--- src/rtl/dphy_lane_pkg.sv ---
// D-PHY data-lane definitions shared by the transmit and receive sides:
// lane sequencer states, LP line-state encodings as {lpp,lpn} and small
// decode helpers.
package dphy_lane_pkg;

    typedef enum logic [3:0] {
        STOP,
        HS_RQST,
        HS_PREP,
        HS_ZERO,
        HS_SYNC,
        HS_DATA,
        HS_TRAIL,
        HS_EXIT,
        ULPS_ENT,
        ULPS,
        ULPS_WAKE
    } lane_state_t;

    localparam logic [1:0] LP11 = 2'b11;
    localparam logic [1:0] LP10 = 2'b10;
    localparam logic [1:0] LP01 = 2'b01;
    localparam logic [1:0] LP00 = 2'b00;

    // LP line level driven in each state; HS states keep both LP lines low.
    function automatic logic [1:0] lp_level(input lane_state_t st);
        case (st)
            STOP, HS_EXIT:       return LP11;
            HS_RQST:             return LP01;
            ULPS_ENT, ULPS_WAKE: return LP10;
            default:             return LP00;
        endcase
    endfunction

    // High when the HS driver owns the lane.
    function automatic logic hs_drive(input lane_state_t st);
        return (st == HS_ZERO) || (st == HS_SYNC) || (st == HS_DATA) || (st == HS_TRAIL);
    endfunction

    function automatic int unsigned umax(input int unsigned a, input int unsigned b);
        return (a > b) ? a : b;
    endfunction

endpackage

--- src/rtl/dl_hs_serializer.sv ---
// 8-bit LSB-first shift register with a wrapping 3-bit bit index.
// next_bit is the bit that will be on the wire after the coming edge, so the
// sequencer can register its hs output without an extra stage of latency.
module dl_hs_serializer (
    input  logic       clk,
    input  logic       rst_n,
    input  logic       load,
    input  logic       shift,
    input  logic [7:0] din,
    output logic       next_bit,
    output logic       byte_done,
    output logic       last_bit
);

    logic [7:0] sreg;
    logic [2:0] bcnt;

    // Load a new byte (index restarts at 0) or shift one bit out per clock.
    always_ff @(posedge clk or negedge rst_n) begin
        if (!rst_n) begin
            sreg <= '0;
            bcnt <= '0;
        end else if (load) begin
            sreg <= din;
            bcnt <= '0;
        end else if (shift) begin
            sreg <= {1'b0, sreg[7:1]};
            bcnt <= bcnt + 3'd1;
        end
    end

    assign byte_done = (bcnt == 3'd7);
    assign last_bit  = sreg[0];
    assign next_bit  = load ? din[0] : (shift ? sreg[1] : sreg[0]);

endmodule

--- src/rtl/dl_hs_tx_sequencer.sv ---
// Data-lane HS transmit sequencer: LP-11 -> LP-01 -> LP-00 -> HS-0 -> SYNC ->
// payload -> TRAIL -> LP-11. Lane outputs are registered from the next state.
// tx_ready/underrun are decoded from the current state and tx_valid so that
// the strobe and the load edge fall in the same cycle.
// Optional ultra-low-power state support: define DLSEQ_ULPS_EN.
module dl_hs_tx_sequencer
    import dphy_lane_pkg::*;
#(
    parameter int unsigned T_LPX        = 2,
    parameter int unsigned T_HS_PREPARE = 3,
    parameter int unsigned T_HS_ZERO    = 6,
    parameter int unsigned T_HS_TRAIL   = 4,
    parameter int unsigned T_HS_EXIT    = 3,
    parameter logic [7:0]  SYNC_BYTE    = 8'hB8
) (
    input  logic       clk,
    input  logic       rst_n,
    input  logic [7:0] tx_data,
    input  logic       tx_valid,
    input  logic       tx_last,
    output logic       tx_ready,
    output logic       lpp,
    output logic       lpn,
    output logic       hs,
    output logic       s,
    output logic       busy,
    output logic       underrun
`ifdef DLSEQ_ULPS_EN
    ,
    input  logic       ulps_req,
    output logic       ulps_act
`endif
);

    localparam int unsigned T_WAKE = 4 * T_LPX;
    localparam int unsigned T_MAX  = umax(umax(umax(T_LPX, T_HS_PREPARE), umax(T_HS_ZERO, T_HS_TRAIL)),
                                          umax(T_HS_EXIT, T_WAKE));
    localparam int unsigned CW     = $clog2(T_MAX) + 1;

    lane_state_t   state, state_n;
    logic [CW-1:0] cnt, cnt_n;
    logic          last_q;
    logic          load_sync, load_data, load, shift;
    logic [7:0]    din;
    logic          next_bit, byte_done, last_bit;
    logic          hs_n;

    dl_hs_serializer u_ser (
        .clk       (clk),
        .rst_n     (rst_n),
        .load      (load),
        .shift     (shift),
        .din       (din),
        .next_bit  (next_bit),
        .byte_done (byte_done),
        .last_bit  (last_bit)
    );

    assign load  = load_sync | load_data;
    assign shift = ((state == HS_SYNC) || (state == HS_DATA)) && !load_data;
    assign din   = load_sync ? SYNC_BYTE : tx_data;

    // Next-state, duration counter and handshake strobes.
    always_comb begin
        state_n   = state;
        cnt_n     = (cnt == '0) ? cnt : cnt - CW'(1);
        load_sync = 1'b0;
        load_data = 1'b0;
        tx_ready  = 1'b0;
        underrun  = 1'b0;
        case (state)
            STOP: begin
                if (tx_valid) begin
                    state_n = HS_RQST;
                    cnt_n   = CW'(T_LPX - 1);
                end
`ifdef DLSEQ_ULPS_EN
                else if (ulps_req) begin
                    state_n = ULPS_ENT;
                    cnt_n   = CW'(T_LPX - 1);
                end
`endif
            end
            HS_RQST: if (cnt == '0) begin
                state_n = HS_PREP;
                cnt_n   = CW'(T_HS_PREPARE - 1);
            end
            HS_PREP: if (cnt == '0) begin
                state_n = HS_ZERO;
                cnt_n   = CW'(T_HS_ZERO - 1);
            end
            HS_ZERO: if (cnt == '0) begin
                state_n   = HS_SYNC;
                load_sync = 1'b1;
            end
            HS_SYNC, HS_DATA: if (byte_done) begin
                if ((state == HS_DATA) && last_q) begin
                    state_n = HS_TRAIL;
                    cnt_n   = CW'(T_HS_TRAIL - 1);
                end else if (tx_valid) begin
                    state_n   = HS_DATA;
                    tx_ready  = 1'b1;
                    load_data = 1'b1;
                end else begin
                    state_n  = HS_TRAIL;
                    underrun = 1'b1;
                    cnt_n    = CW'(T_HS_TRAIL - 1);
                end
            end
            HS_TRAIL: if (cnt == '0) begin
                state_n = HS_EXIT;
                cnt_n   = CW'(T_HS_EXIT - 1);
            end
            HS_EXIT: if (cnt == '0) begin
                state_n = STOP;
            end
`ifdef DLSEQ_ULPS_EN
            ULPS_ENT: if (cnt == '0) begin
                state_n = ULPS;
            end
            ULPS: if (!ulps_req) begin
                state_n = ULPS_WAKE;
                cnt_n   = CW'(T_WAKE - 1);
            end
            ULPS_WAKE: if (cnt == '0) begin
                state_n = STOP;
            end
`endif
            default: state_n = STOP;
        endcase
    end

    // HS bit for the coming cycle: serial data, held inverted last bit in trail, else 0.
    always_comb begin
        hs_n = 1'b0;
        case (state_n)
            HS_SYNC, HS_DATA: hs_n = next_bit;
            HS_TRAIL:         hs_n = (state == HS_TRAIL) ? hs : ~last_bit;
            default:          hs_n = 1'b0;
        endcase
    end

    // State, counter and registered lane outputs.
    always_ff @(posedge clk or negedge rst_n) begin
        if (!rst_n) begin
            state  <= STOP;
            cnt    <= '0;
            last_q <= 1'b0;
            lpp    <= 1'b1;
            lpn    <= 1'b1;
            hs     <= 1'b0;
            s      <= 1'b0;
            busy   <= 1'b0;
`ifdef DLSEQ_ULPS_EN
            ulps_act <= 1'b0;
`endif
        end else begin
            state <= state_n;
            cnt   <= cnt_n;
            if (load_data) begin
                last_q <= tx_last;
            end
            {lpp, lpn} <= lp_level(state_n);
            hs         <= hs_n;
            s          <= hs_drive(state_n);
            busy       <= (state_n != STOP);
`ifdef DLSEQ_ULPS_EN
            ulps_act <= (state_n == ULPS);
`endif
        end
    end

endmodule

--- config.mk ---
export PLATFORM = asap7
export DESIGN_NAME = dl_hs_tx_sequencer
export DESIGN_NICKNAME = d
export VERILOG_FILES = /design/src/rtl/dphy_lane_pkg.sv /design/src/rtl/dl_hs_serializer.sv /design/src/rtl/dl_hs_tx_sequencer.sv
export SDC_FILE = /design/constraint.sdc
export NUM_CORES = 1
export LEC_CHECK = 0
export BUFFER_PORTS_ARGS = -buffer_cell BUFx2_ASAP7_75t_R
export CAP_MARGIN = 20
export CORE_ASPECT_RATIO = 1.2
export CORE_MARGIN = 1
export CORE_UTILIZATION = 40
export CORNER = WC
export CTS_CLUSTER_SIZE = 10
export DETAILED_ROUTE_END_ITERATION = 12
export PLACE_DENSITY = 0.63
export SLEW_MARGIN = 20
export SYNTH_ARGS = -nofsm -noshare
export SYNTH_HDL_FRONTEND = slang
export SYNTH_SLANG_ARGS = --single-unit
--- constraint.sdc ---
# times in ps, capacitances in fF
create_clock -name clk -period 440 [get_ports clk]
set_clock_uncertainty 20 [all_clocks]
set_input_delay 66 -clock clk [delete_from_list [all_inputs] [get_ports clk]]
set_output_delay 66 -clock clk [all_outputs]
set_load 2 [all_outputs]
### Yosys cells after proc, flatten, opt, wreduce, memory -nomap -nowiden

Cells that the tools add are included.

| operators by class | value |
|---|---|
| add/sub/neg operators | 2 |
| eq/ne operators | 17 |
| muxes and demuxes | 38 |
| bitwise gates (word level) | 2 |
| reductions and logical operators | 17 |

Operators with widths:

| cell | number |
|---|---|
| $mux 4 | 14 |
| $eq 4x3->1 const B | 8 |
| $pmux 4 s7 | 1 |
| $mux 8 | 3 |
| $pmux 4 s4 | 1 |
| $mux 1 | 13 |
| $eq 4x2->1 const B | 3 |
| $logic_not 4->1 | 3 |
| $reduce_or 2->1 | 5 |
| $eq 4x1->1 const B | 2 |
| $eq 4x4->1 const B | 2 |
| $mux 3 | 2 |
| $pmux 2 s3 | 1 |
| $logic_or 1x1->1 | 4 |
| $mux 2 | 2 |
| $reduce_bool 4->1 | 1 |
| $sub 4x1->4 const B | 1 |
| $add 3x1->3 const B | 1 |
| $eq 3x3->1 const B | 1 |
| $logic_and 1x1->1 | 2 |
| $ne 2x2->1 const B | 1 |
| $pmux 1 s2 | 1 |
| $reduce_bool 2->1 | 1 |
| $logic_not 1->1 | 1 |
| 2 further kinds | 2 |

| word-level totals | value |
|---|---|
| flip-flop bits (word level) | 25 |
| input port bits | 12 |
| output and inout bits | 7 |
| logic and storage cells | 86 |

### Depth between registers and ports, before layout

Gate-level depths: netlist (run 1).

| depth | value |
|---|---|
| depth after elaboration | 10 |
| depth in mapped cells | 8 |
| mapped depth without buffers | 6 |

### Modules after synthesis

Synthesis (run 1) repeated with hierarchy kept, for this count alone.

| second synthesis, totals | value |
|---|---|
| cell total of the unflattened synthesis | 158 |
| area, all modules | 21.535 um^2 |

Modules (own cells, without submodules):

| module | instances | cells each | area each (um^2) | sequential area each (um^2) |
|---|---|---|---|---|
| dl_hs_tx_sequencer | 1 | 99 | 12.801 | 4.928 |
| dl_hs_serializer | 1 | 59 | 8.733 | 4.170 |

### Worst setup path before layout (run 1)

OpenSTA, ideal clock, no wires.

| timing path | value |
|---|---|
| kind | register to register |
| start point | register state[1] |
| end point | register hs |
| setup time | 33.3 ps |
| arrival | 384.6 ps |
| required time | 386.7 ps |
| slack | 2.1 ps |
| cell stages (with the launch flop) | 7 |
| buffers on the path | 1 |
| period minus slack after synthesis | 437.9 ps |
| path through | DFFASRHQNx1 > INVx4 > OR5x1 > OA211x2 > NOR3x2 > AO32x1 > BUFx2 |

| on the way | value |
|---|---|
| word-level cells in the longest chain between the ends | 10 |
| elaborated cells between the ends (all ways) | 36 |
| classes of those cells | 11 x eq/ne; 17 x mux; 1 x bitwise; 7 x reduce/logical |

RTL lines:

| what | RTL line | source |
|---|---|---|
| start, declared | dl_hs_tx_sequencer.sv:40 | `lane_state_t state, state_n;` |
| start signal, assigned | dl_hs_tx_sequencer.sv:158 | `state <= state_n;` |
| parallel branches: the longest is 10 deep, another holds $pmux 4 s7 | - |  |
| end signal, assigned | dl_hs_tx_sequencer.sv:164 | `hs <= hs_n;` |
| end, declared | dl_hs_tx_sequencer.sv:24 | `output logic hs,` |

Parallel ways; which one is timed is not known.
A chain may end at the register's enable or synchronous reset.

### Final worst setup path (run 1)

| timing path | value |
|---|---|
| start point | register state[2] |
| end point | output underrun |

| on the way | value |
|---|---|
| word-level cells in the longest chain between the ends | 5 |
| elaborated cells between the ends (all ways) | 7 |
| classes of those cells | 2 x eq/ne; 3 x mux; 2 x reduce/logical |

RTL lines:

| what | RTL line | source |
|---|---|---|
| $eq 4x3->1 | dl_hs_tx_sequencer.sv:71, dl_hs_tx_sequencer.sv:97 |  |
| $logic_and 1x1->1 | dl_hs_tx_sequencer.sv:97 | `if ((state == HS_DATA) && last_q) begin` |
| $mux 1 | dl_hs_tx_sequencer.sv:97 |  |
| $mux 1 | dl_hs_tx_sequencer.sv:96 | `HS_SYNC, HS_DATA: if (byte_done) begin` |
| $mux 1 (*) | dl_hs_tx_sequencer.sv:71 | `case (state)` |
| end, declared | dl_hs_tx_sequencer.sv:27 | `output logic underrun` |

Mark *: on every way between the ends. The rest lies on a longest branch, timed or not.

==> run summary, run 1 <==
Number of global-route vias before repair: 1540. Clock network fraction of design power: 0.081. TritonCTS built the clock tree. Layout cell share with drive strength beyond 1: 0.450.

The flow ran to the end, but the final reports show violations. The part of the Yosys area used for sequential elements is 0.430, and the maximum root-to-sink buffer count is 2. The gate count after technology mapping was 148. Most common cell after layout, fill and taps aside: BUFx2_ASAP7_75t_R. Together, buffers and inverters on the worst path number 2. The logs give 1 for the number of warnings reported in the yosys synthesis log and 9.81 µm² for the area of combinational cells with multiple inputs.

The final layout contains 233 nets. Across all layers, the routed design uses 1606 vias. Registers take 9.10 µm². The finished layout holds 278 standard cells, fillers aside. Summing every instance area after synthesis gives 21.2 µm². The power density over cell area came out at 12100 nW/µm². The delay of the slowest critical-path stage works out to 108 ps. The routability congestion estimate was 0.550.

Dividing the detail-routed wire length by the instance count gives 1.53 µm. Max capacitance violation total: 0. The first detailed-routing pass ran for 4 iterations. Summed over all layers, the global routing overflow is 0. After floorplanning, the core was sized to cover 51.6 µm².

The maximum number of pins on one net before global-route repair was 25. For the fraction of the core area covered by cells at the end of the flow, the log shows 0.532. The run gives 1 as the CTS H-tree depth. The floorplan has 29 rows.

The combinational cell fraction of total power was 0.625. The tools report the final wirelength as 425 µm. The library cells used most frequently in the layout, excluding fill and tap cells, are BUFx2_ASAP7_75t_R (54), DFFASRHQNx1_ASAP7_75t_R (24), TIEHIx1_ASAP7_75t_R (24), INVx1_ASAP7_75t_R (21), AO21x1_ASAP7_75t_R (13).

A synthesized cell averages 0.143 µm². The critical path is of the flip-flop to output pin type. The instance area at placement was 25.1 µm². The run gives 0.293 as the sequential power share. For the finished layout, the period the worst path requires is 446 ps. The layout overhead on the synthesized area works out to 29.6%. For the worst setup path, the data required time is 354 ps. The slew of the pin with the lowest slew margin is 175 ps, and the global-route wire length before repair is 701 µm.

Total track usage: 0.0637. In this run the remaining antenna-violating nets after routing total 0. The clock root buffer was BUFx2_ASAP7_75t_R. The fraction of registers with async set/reset was 1.00. The tools report the kind of end point of the critical path as an output pin.

The die covers 86.1 µm². Before CTS, the worst setup slack after placement is 21.9 ps. IR analysis of the VDD net gives a maximum drop of 2.54 mV. The leakage component of the power is 260 nW, and the placed instance count is 249.

The final reports fail on setup timing. The final-report setup violation count is 1, and the highest net fanout along the worst path is 4. For this run, the top clock speed supported by timing is 2.24 GHz.

The final max-slew violation count came out at 0. Family of cells with the greatest summed delay on the critical path: simple AND/OR/NAND/NOR gates. Clock-pin slew was measured on the worst setup and hold paths at 68 ps. The switching power share of the total is 0.389. The cell type of the slowest stage on the worst timing path is DFFASRHQNx1_ASAP7_75t_R. Counting flops and latches in the post-synthesis netlist gives 24. Counting the fill cells in the layout gives 274.

Number of hold-slack violations in the final timing report: 0. STA puts the critical path data arrival time at 360 ps. The total half-perimeter wirelength after legalization and detailed placement was 299 µm; the effective utilization at floorplan was 0.410. Counting distinct cell types in the post-synthesis netlist gives 39. Buffers inserted during clock tree synthesis total 3. The worst hold slack was 9.71 ps. The relative max-transition margin was 0.453.

The startpoint type of the worst setup path was a flip-flop. The min-delay analysis places its worst path in the category primary input to asynchronous set/reset pin. Cell internal power was estimated by the tool at 0.203 mW.

In the routed layout, each cell is associated on average with a via count of 5.78. The number of sinks driven by the clock tree is 24. The number of antenna diodes in the final layout is 0. Commonest register cell after synthesis: DFFASRHQNx1_ASAP7_75t_R. The first routing iteration left 9 violations. Pin placement for this block handled 19 I/O pins. The DRC violation count after routing is 0, and the finished layout cell area is 27.4 µm². Setup repair after global routing could not meet its margin everywhere.

Horizontal extent of the die: 8.64 µm. The worst-case setup margin in the final layout is -6.42 ps, and the number of buffer cells added on primary ports is 18. The analysis attributes to net switching a power of 0.129 mW. The signal on the critical path passes through INVx1, AND4x2, AND4x1, BUFx3.

The chip height came out at 9.97 µm. The later-pin clock latency in the skew report came out at 75 ps. The ratio of final minimum period to clock period was 1.01.
-- logic make-up after synthesis --
group	share of synthesized area
XOR/XNOR	0.0152
buffers and inverters	0.105
AO/OA/AOI/OAI	0.247
flip-flops	0.430
other	0.00207
AND/OR/NAND/NOR	0.202
-- power by group through the flow --
stage                     logic, mW  clock network [mW]  registers, mW
after floorplan               0.162                   0          0.100
after global placement        0.179                   0          0.102
after detailed placement      0.181                   0          0.103
after CTS                     0.205              0.0270         0.0977
after global routing          0.217              0.0282         0.0988
final                         0.208              0.0270         0.0974
-- cell usage after synthesis, types with 3 or more instances --
| master | count | area share |
|---|---|---|
| INVx1_ASAP7_75t_R | 22 | 0.045 |
| INVx4_ASAP7_75t_R | 3 | 0.012 |
| DFFASRHQNx1_ASAP7_75t_R | 24 | 0.43 |
| BUFx2_ASAP7_75t_R | 6 | 0.021 |
| AOI21x1_ASAP7_75t_R | 5 | 0.028 |
| NAND2x1_ASAP7_75t_R | 7 | 0.029 |
| OA21x2_ASAP7_75t_R | 5 | 0.024 |
| OR2x2_ASAP7_75t_R | 4 | 0.017 |
| AND2x2_ASAP7_75t_R | 7 | 0.029 |
| AND3x1_ASAP7_75t_R | 6 | 0.025 |
| AO32x1_ASAP7_75t_R | 3 | 0.017 |
| AO21x1_ASAP7_75t_R | 13 | 0.054 |
| NOR2x1_ASAP7_75t_R | 4 | 0.017 |
| OA211x2_ASAP7_75t_R | 5 | 0.028 |
-- through the flow --
step	total power [mW]	setup TNS, ps
6_report	0.332	-6.42
5_1_grt	0.344	-20.6
2_1_floorplan	0.262	0
3_3_place_gp	0.281	0
3_5_place_dp	0.283	0
4_1_cts	0.330	-4.51
-- final cells by class --
type / count / area share
clock buffer: 4 / 0.0143
inverter: 25 / 0.0452
multi-input combinational: 87 / 0.358
sequential: 24 / 0.332
tap: 58 / 0.0616
tie: 24 / 0.0383
timing repair buffer: 56 / 0.151
-- final timing paths --
check / depth (start not counted) / slack, ps / from / endpoint
worst min-delay path: 2 / 10 / rst_n / s$_DFF_PN0_
worst max-delay path: 4 / -6 / state[2]$_DFF_PN0_ / underrun
max in group asynchronous: 2 / 304 / rst_n / lpn$_DFF_PN1_
worst max register to register: 8 / 10 / state[2]$_DFF_PN0_ / u_ser.sreg[1]$_DFFE_PN0P_
worst min register to register: 1 / 63 / u_ser.sreg[5]$_DFFE_PN0P_ / u_ser.sreg[5]$_DFFE_PN0P_
min in group clk: 4 / 16 / tx_data[5] / u_ser.sreg[5]$_DFFE_PN0P_
-- state kept, by name, indices dropped and copies added (netlist names) --
signal	count
u_ser.sreg	8
cnt	4
state	3
u_ser.bcnt	3
busy	1
hs	1
last_q	1
lpn	1
lpp	1
s	1
-- timing repair --
| action | CTS | global route |
|---|---|---|
| hold endpoints to repair | 25 | 0 |
| gates resized for setup | 2 | 3 |
| setup buffers | 20 | 2 |
| setup endpoints to repair | 2 | 3 |
| hold buffers | 4 | 0 |
| pin swaps | 4 | 4 |
-- metal layers --
layer | GRT usage | routed length (µm) | vias to the layer above
M4 | 0.0160 | 35 | 10
M1 | - | - | 620
M2 | 0.124 | 149 | 891
M3 | 0.147 | 231 | 85
M5 | 0.0195 | 9 | 0
M6 | 0 | 0 | 0
M7 | 0 | 0 | -
(Power assumes the default switching activity.)
==> run 2: changes to the inputs <==
--- a/config.mk
+++ b/config.mk
@@ -7,13 +7,16 @@
 export LEC_CHECK = 0
 export BUFFER_PORTS_ARGS = -buffer_cell BUFx2_ASAP7_75t_R
 export CAP_MARGIN = 20
+export CELL_PAD_IN_SITES_DETAIL_PLACEMENT = 1
+export CELL_PAD_IN_SITES_GLOBAL_PLACEMENT = 1
 export CORE_ASPECT_RATIO = 1.2
 export CORE_MARGIN = 1
 export CORE_UTILIZATION = 40
 export CORNER = WC
 export CTS_CLUSTER_SIZE = 10
 export DETAILED_ROUTE_END_ITERATION = 12
-export PLACE_DENSITY = 0.63
+export GPL_TIMING_DRIVEN = 0
+export PLACE_DENSITY = 0.75
 export SLEW_MARGIN = 20
 export SYNTH_ARGS = -nofsm -noshare
 export SYNTH_HDL_FRONTEND = slang
==> run summary, run 2 (synthesis results as in run 1) <==
The flow ran to the end, but the final reports show violations. The checks that failed: setup timing. The leakage component of the power is 296 nW (+14%), and the chip height is 9.97 µm (unchanged). Average wire length per cell after detail routing: 1.57 µm (+3.0%). The delay of the slowest critical-path stage was 119 ps (+11 ps); the highest net fanout along the worst path was 3 (-1).

The startpoint type of the worst setup path was a flip-flop. The later-pin clock latency in the skew report came out at 72 ps (-3 ps). Horizontal extent of the die: 8.64 µm (unchanged). The tools report the maximum root-to-sink buffer count as 2 (unchanged).

The tools report the routability congestion estimate as 0.508 (-7.7%). The relative max-transition margin was 0.470 (+0.0174); the number of inserted diodes was 0 (unchanged). The average via count per standard cell works out to 5.65 (-2.2%). The worst endpoint required time is 354 ps (about the same), and the fmax is 2.14 GHz (-4.5%). The total half-perimeter wirelength after legalization and detailed placement is 309 µm (+3.5%), and the ratio of final minimum period to clock period is 1.06 (+0.0475). The endpoint arrival time on the critical path was 381 ps (+21 ps).

The tools report the worst hold slack as 12.6 ps (+2.92 ps). The cell type of the slowest stage on the worst timing path was DFFASRHQNx1_ASAP7_75t_R. DRC violation count after routing: 0 (unchanged).

Final layout net count: 240 (+3.0%). Number of buffer cells added on primary ports: 18 (unchanged). The layout cell share with drive strength beyond 1 works out to 0.473 (+0.0235). Final max-slew violation count: 0 (unchanged). Walking the worst path, the cells encountered are INVx2, AND4x2, BUFx6f, AND4x1, BUFx3.

The register clock-pin slew on the reported worst setup and hold paths came out at 62 ps (-6 ps). The largest registers in the layout are u_ser.sreg (8), cnt (4). Setup repair after global routing could not meet its margin everywhere.

For the area taken by flip-flops and latches, the log shows 9.10 µm² (unchanged). The count of antenna-violating nets left after detailed routing is 0 (unchanged), and the number of sinks driven by the clock tree is 24 (unchanged). The tools report the final wirelength as 447 µm (+5.2%). The area enclosed by the die boundary is 86.1 µm² (unchanged). The number of filler cells placed in the layout is 384 (+40%).

The run gives -32.6 ps (-54.5 ps) as the worst-case setup slack after placement. Number of hold-slack violations in the final timing report: 0 (unchanged). Leaving out fill and tap cells, the most frequent cell in the layout is BUFx2_ASAP7_75t_R. The slew of the pin with the lowest slew margin works out to 170 ps (-5.57 ps).

The CTS H-tree depth is 1 (unchanged), and the final-report setup violation count is 3 (+2). The logs give 716 µm (+2.1%) for the global-route wire length before repair and 1604 (-0.12%) for the total vias in the final route. In the layout the commonest cells are BUFx2_ASAP7_75t_R (49), DFFASRHQNx1_ASAP7_75t_R (24), TIEHIx1_ASAP7_75t_R (24), INVx1_ASAP7_75t_R (20), AO21x1_ASAP7_75t_R (13). The maximum ir drop on the vdd rail is 2.28 mV (-10%), and the layout overhead on the synthesized area is 34.6%. The boundary pin count is 19 (unchanged), and the number of global-route vias before repair is 1561 (+1.4%). The tools report the total track usage as 0.0661 (+0.00239).

The core footprint was 51.6 µm² (unchanged); the maximum number of pins on one net before global-route repair was 25 (unchanged). The critical path is of the flip-flop to output pin type. The max capacitance violation total was 0 (unchanged). The power density over cell area is 12000 nW/µm² (-0.83%), and the number of rows in the core area is 29 (unchanged). The area of combinational cells with multiple inputs is 9.96 µm² (+1.5%). In this run the worst hold path is classified as primary input to asynchronous set/reset pin.

For the effective utilization at floorplan, the log shows 0.410 (unchanged). The first-pass iteration count of the detailed router came out at 2 (-2). The total negative slack is -49.6 ps (-43.1 ps), and the flip-flop count of the largest register after layout is 8 (unchanged). TritonCTS buffer count: 3 (unchanged).

Counting flops per register, the top entry is u_ser.sreg. The logs give 0 (unchanged) for the global-route congestion overflow total and 26 (+17) for the DRC violation total after the first TritonRoute iteration. The kind of end point of the critical path was an output pin. Worst-case setup margin in the final layout: -27.3 ps (-20.9 ps). TritonCTS built the clock tree. The time the final worst path needs with I/O delays and setup came out at 467 ps (+20.9 ps). The clock root buffer was BUFx2_ASAP7_75t_R.
## run 2: cell count changes in the layout (fill, tap and decap cells not counted), sizes merged
cell	delta
BUF	+6
## run 2: path summary, 6_finish.rpt
kind | from | endpoint | slack [ps] | cells past startpoint
setup / recovery | state[2]$_DFF_PN0_ | underrun | -27 | 5
hold / removal | rst_n | cnt[3]$_DFF_PN0_ | 13 | 2
setup reg to reg | state[1]$_DFF_PN0_ | hs$_DFFE_PN0P_ | -14 | 8
hold reg to reg | u_ser.sreg[5]$_DFFE_PN0P_ | u_ser.sreg[5]$_DFFE_PN0P_ | 63 | 1
max in group asynchronous | rst_n | lpp$_DFF_PN1_ | 302 | 2
min in group clk | tx_data[0] | u_ser.sreg[0]$_DFFE_PN0P_ | 19 | 4
## run 2: worst max-delay path: cells and delay by family, from the launching register on
family	cells	cell delay (ps)
and+or+nand+nor	2	107
buffers and inverters	3	83
DFF	1	119
## run 2: routing by layer
layer	GRT usage	wire length, µm	up-vias
M1	-	-	633
M2	0.124	156	880
M3	0.157	254	78
M4	0.0132	24	13
M5	0.0235	12	0
M6	0	0	0
M7	0	0	-
## run 2: area by class of cell
type,count,area share
Buffer,8,0.0292
Timing Repair Buffer,55,0.153
Clock buffer,3,0.00768
Multi-Input combinational cell,87,0.350
Tie cell,24,0.0368
Tap cell,58,0.0594
Inverter,25,0.0450
Sequential cell,24,0.319
## run 2: stage by stage
| step | instance area (µm²) | std cells | power (mW) | utilization |
|---|---|---|---|---|
| 3_3_place_gp | 25.2 | 247 | 0.285 | 0.488 |
| 2_1_floorplan | 22.2 | 171 | 0.262 | - |
| 6_report | 28.5 | 284 | 0.342 | 0.552 |
| 3_5_place_dp | 25.2 | 247 | 0.288 | 0.488 |
| 5_1_grt | 28.5 | 284 | 0.356 | 0.552 |
| 4_1_cts | 27.9 | 276 | 0.335 | 0.542 |
## run 2: report_power, final
part / leakage [nW] / internal [mW] / switching (mW)
Sequential: 57.7 / 0.0847 / 0.0138
Combinational: 235 / 0.119 / 0.104
Clock: 2.83 / 0.00555 / 0.0146
## run 2: what timing repair did
action	4_1_cts	5_1_grt
gates cloned	0	0
hold buffers	4	0
hold endpoints to repair	25	0
pin swaps	7	3
endpoints found under the setup margin	9	10
gates resized for setup	20	2
setup buffers	23	10
==> run 3: changes to the inputs <==
--- a/config.mk
+++ b/config.mk
@@ -15,7 +15,6 @@
 export CORNER = WC
 export CTS_CLUSTER_SIZE = 10
 export DETAILED_ROUTE_END_ITERATION = 12
-export GPL_TIMING_DRIVEN = 0
 export PLACE_DENSITY = 0.75
 export SLEW_MARGIN = 20
 export SYNTH_ARGS = -nofsm -noshare
==> run summary, run 3 (synthesis results as in run 1) <==
The tools report the final wirelength as 450 µm (+0.67%). The worst hold slack was 11.2 ps (-1.47 ps); the finished layout cell area was 27.4 µm² (-3.9%). The logs give 1564 (-2.5%) for the total vias in the final route and 0 (unchanged) for the number of inserted diodes.

The tools report the maximum ir drop on the vdd rail as 2.20 mV (-3.2%). The slew of the pin with the lowest slew margin was 167 ps (-2.36 ps); the effective utilization at floorplan was 0.410 (unchanged). TritonCTS built the clock tree.

The tools report the maximum number of pins on one net before global-route repair as 25 (unchanged). The run finished, with violations left. The layout cell share with drive strength beyond 1 works out to 0.442 (-0.0311).

The number of buffer cells added on primary ports was 18 (unchanged); the maximum root-to-sink buffer count was 2 (unchanged). The tools report the total negative slack as -23.9 ps (+25.7 ps). The power density over cell area was 12200 nW/µm² (+1.3%); the flip-flop count of the largest register after layout was 8 (unchanged). The horizontal extent of the die works out to 8.64 µm (unchanged). The CTS H-tree depth is 1 (unchanged).

Register with the highest flop count: u_ser.sreg. The boundary pin count came out at 19 (unchanged). Setup repair after global routing could not meet its margin everywhere. For the core footprint, the log shows 51.6 µm² (unchanged). Average wire length per cell after detail routing: 1.64 µm (+4.0%).

The run gives 0 (unchanged) as the max capacitance violation total. DRC violation count after routing: 0 (unchanged). Leaving out fill and tap cells, the most frequent cell in the layout is BUFx2_ASAP7_75t_R. Total half-perimeter wirelength after legalization and detailed placement: 320 µm (+3.5%). The register clock-pin slew on the reported worst setup and hold paths was 62 ps (about the same).

The worst setup path is of the flip-flop to output pin kind. The logs give 0.478 (+0.00738) for the relative max-transition margin and -15.4 ps (+11.9 ps) for the worst-case setup margin in the final layout. The run gives 262 nW (-11%) as the leakage component of the power.

The total track usage was 0.0663 (+0.000246); the global-route congestion overflow total was 0 (unchanged). Leaving out fill and tap cells, the most frequent cells in the layout are BUFx2_ASAP7_75t_R (49), DFFASRHQNx1_ASAP7_75t_R (24), TIEHIx1_ASAP7_75t_R (24), INVx1_ASAP7_75t_R (21), AO21x1_ASAP7_75t_R (13). The highest net fanout along the worst path is 2 (-1).

The worst setup path is captured at an output pin. The logs give 0 (unchanged) for the count of antenna-violating nets left after detailed routing and 0 (unchanged) for the number of hold-slack violations in the final timing report. The worst setup path is launched from a flip-flop. For the final layout net count, the log shows 230 (-4.2%). The layout overhead on the synthesized area came out at 29.3%. The path class of the tightest hold or removal check is primary input to asynchronous set/reset pin.

The tools report the final max-slew violation count as 0 (unchanged). The clock root buffer was BUFx2_ASAP7_75t_R. The average via count per standard cell is 5.69 (+0.70%). The ratio of final minimum period to clock period works out to 1.03 (-0.0271). The number of rows in the core area is 29 (unchanged). The largest registers in the layout are u_ser.sreg (8), cnt (4). The time the final worst path needs with I/O delays and setup works out to 455 ps (-11.9 ps). The logs give 0.510 (+0.47%) for the routability congestion estimate and 73 ps (about the same) for the later-pin clock latency in the skew report. The area enclosed by the die boundary was 86.1 µm² (unchanged).

The final-report setup violation count is 4 (+1). The logs give 3 (unchanged) for the TritonCTS buffer count and 25.1 µm² (-0.46%) for the instance area at placement. The tools report the global-route wire length before repair as 734 µm (+2.5%). The chip height came out at 9.97 µm (unchanged). The checks that failed: setup timing. The endpoint arrival time on the critical path was 369 ps (-12 ps). The logs give 24 (unchanged) for the number of sinks driven by the clock tree and 21 (-19%) for the DRC violation total after the first TritonRoute iteration. The first-pass iteration count of the detailed router came out at 2 (unchanged).

The tools report the fmax as 2.20 GHz (+2.6%). The tools report the worst endpoint required time as 354 ps (about the same). The number of global-route vias before repair came out at 1593 (+2.0%).
[run 3: cell count changes in the layout (fill, tap and decap cells not counted)]
cell / previous run / this run
OR2x6_ASAP7_75t_R: 1 / 0
NOR2x2_ASAP7_75t_R: 1 / 0
INVx4_ASAP7_75t_R: 4 / 3
BUFx3_ASAP7_75t_R: 11 / 6
INVx1_ASAP7_75t_R: 20 / 21
BUFx8_ASAP7_75t_R: 0 / 1
OR2x2_ASAP7_75t_R: 3 / 4
NOR2x1_ASAP7_75t_R: 3 / 4
AND2x4_ASAP7_75t_R: 0 / 1
AND2x2_ASAP7_75t_R: 7 / 6
BUFx6f_ASAP7_75t_R: 6 / 1
[run 3: path summary, 6_finish.rpt]
| check | startpoint | endpoint | slack [ps] | cells after the start |
|---|---|---|---|---|
| worst max register to register | state[1]$_DFF_PN0_ | busy$_DFF_PN0_ | -5 | 7 |
| max in group asynchronous | rst_n | lpn$_DFF_PN1_ | 304 | 2 |
| worst max-delay path | state[2]$_DFF_PN0_ | underrun | -15 | 5 |
| min in group clk | tx_data[0] | u_ser.sreg[0]$_DFFE_PN0P_ | 19 | 4 |
| worst min-delay path | rst_n | cnt[0]$_DFF_PN0_ | 11 | 2 |
| worst min register to register | u_ser.sreg[4]$_DFFE_PN0P_ | u_ser.sreg[4]$_DFFE_PN0P_ | 62 | 1 |
[run 3: layout make-up]
class	count	area, µm²
clock buffers	4	0.394
fillers	379	24.2
multi-input cells	87	9.87
flip-flops and latches	24	9.10
well taps	58	1.69
inverters	25	1.24
tie cells	24	1.05
repair buffers	53	4.02
[run 3: layer usage]
metal,up-vias,global-route usage,wire [µm]
M6,0,0,0
M7,-,0,0
M4,16,0.0113,16
M2,880,0.129,158
M5,0,0.0230,13
M1,614,-,-
M3,54,0.156,262
[run 3: critical path, stage by stage, from the launching register on]
cell and delay, ps:
DFFASRHQNx1_ASAP7_75t_R 109, INVx1_ASAP7_75t_R 27, AND4x2_ASAP7_75t_R 55, BUFx3_ASAP7_75t_R 30
AND4x1_ASAP7_75t_R 45, BUFx3_ASAP7_75t_R 30
[run 3: what timing repair did]
item / in CTS / in global routing
hold buffers: 4 / 0
gates resized for setup: 5 / 4
setup buffers: 14 / 5
endpoints found under the hold margin: 25 / 0
pin swaps: 3 / 4
endpoints found under the setup margin: 2 / 6
[run 3: through the flow]
step	power, mW	utilization	cells	setup slack (ps)
floorplan	0.262	-	171	2.13
global placement	0.281	0.486	248	18.7
detailed placement	0.285	0.486	248	10.6
CTS	0.325	0.521	270	-10.8
global route	0.346	0.531	275	-27.3
finish	0.333	0.531	275	-15.4
[run 3: report_power, final]
part           internal (mW)  switching, mW
Sequential            0.0847         0.0127
Combinational          0.105          0.104
Clock                 0.0115         0.0148
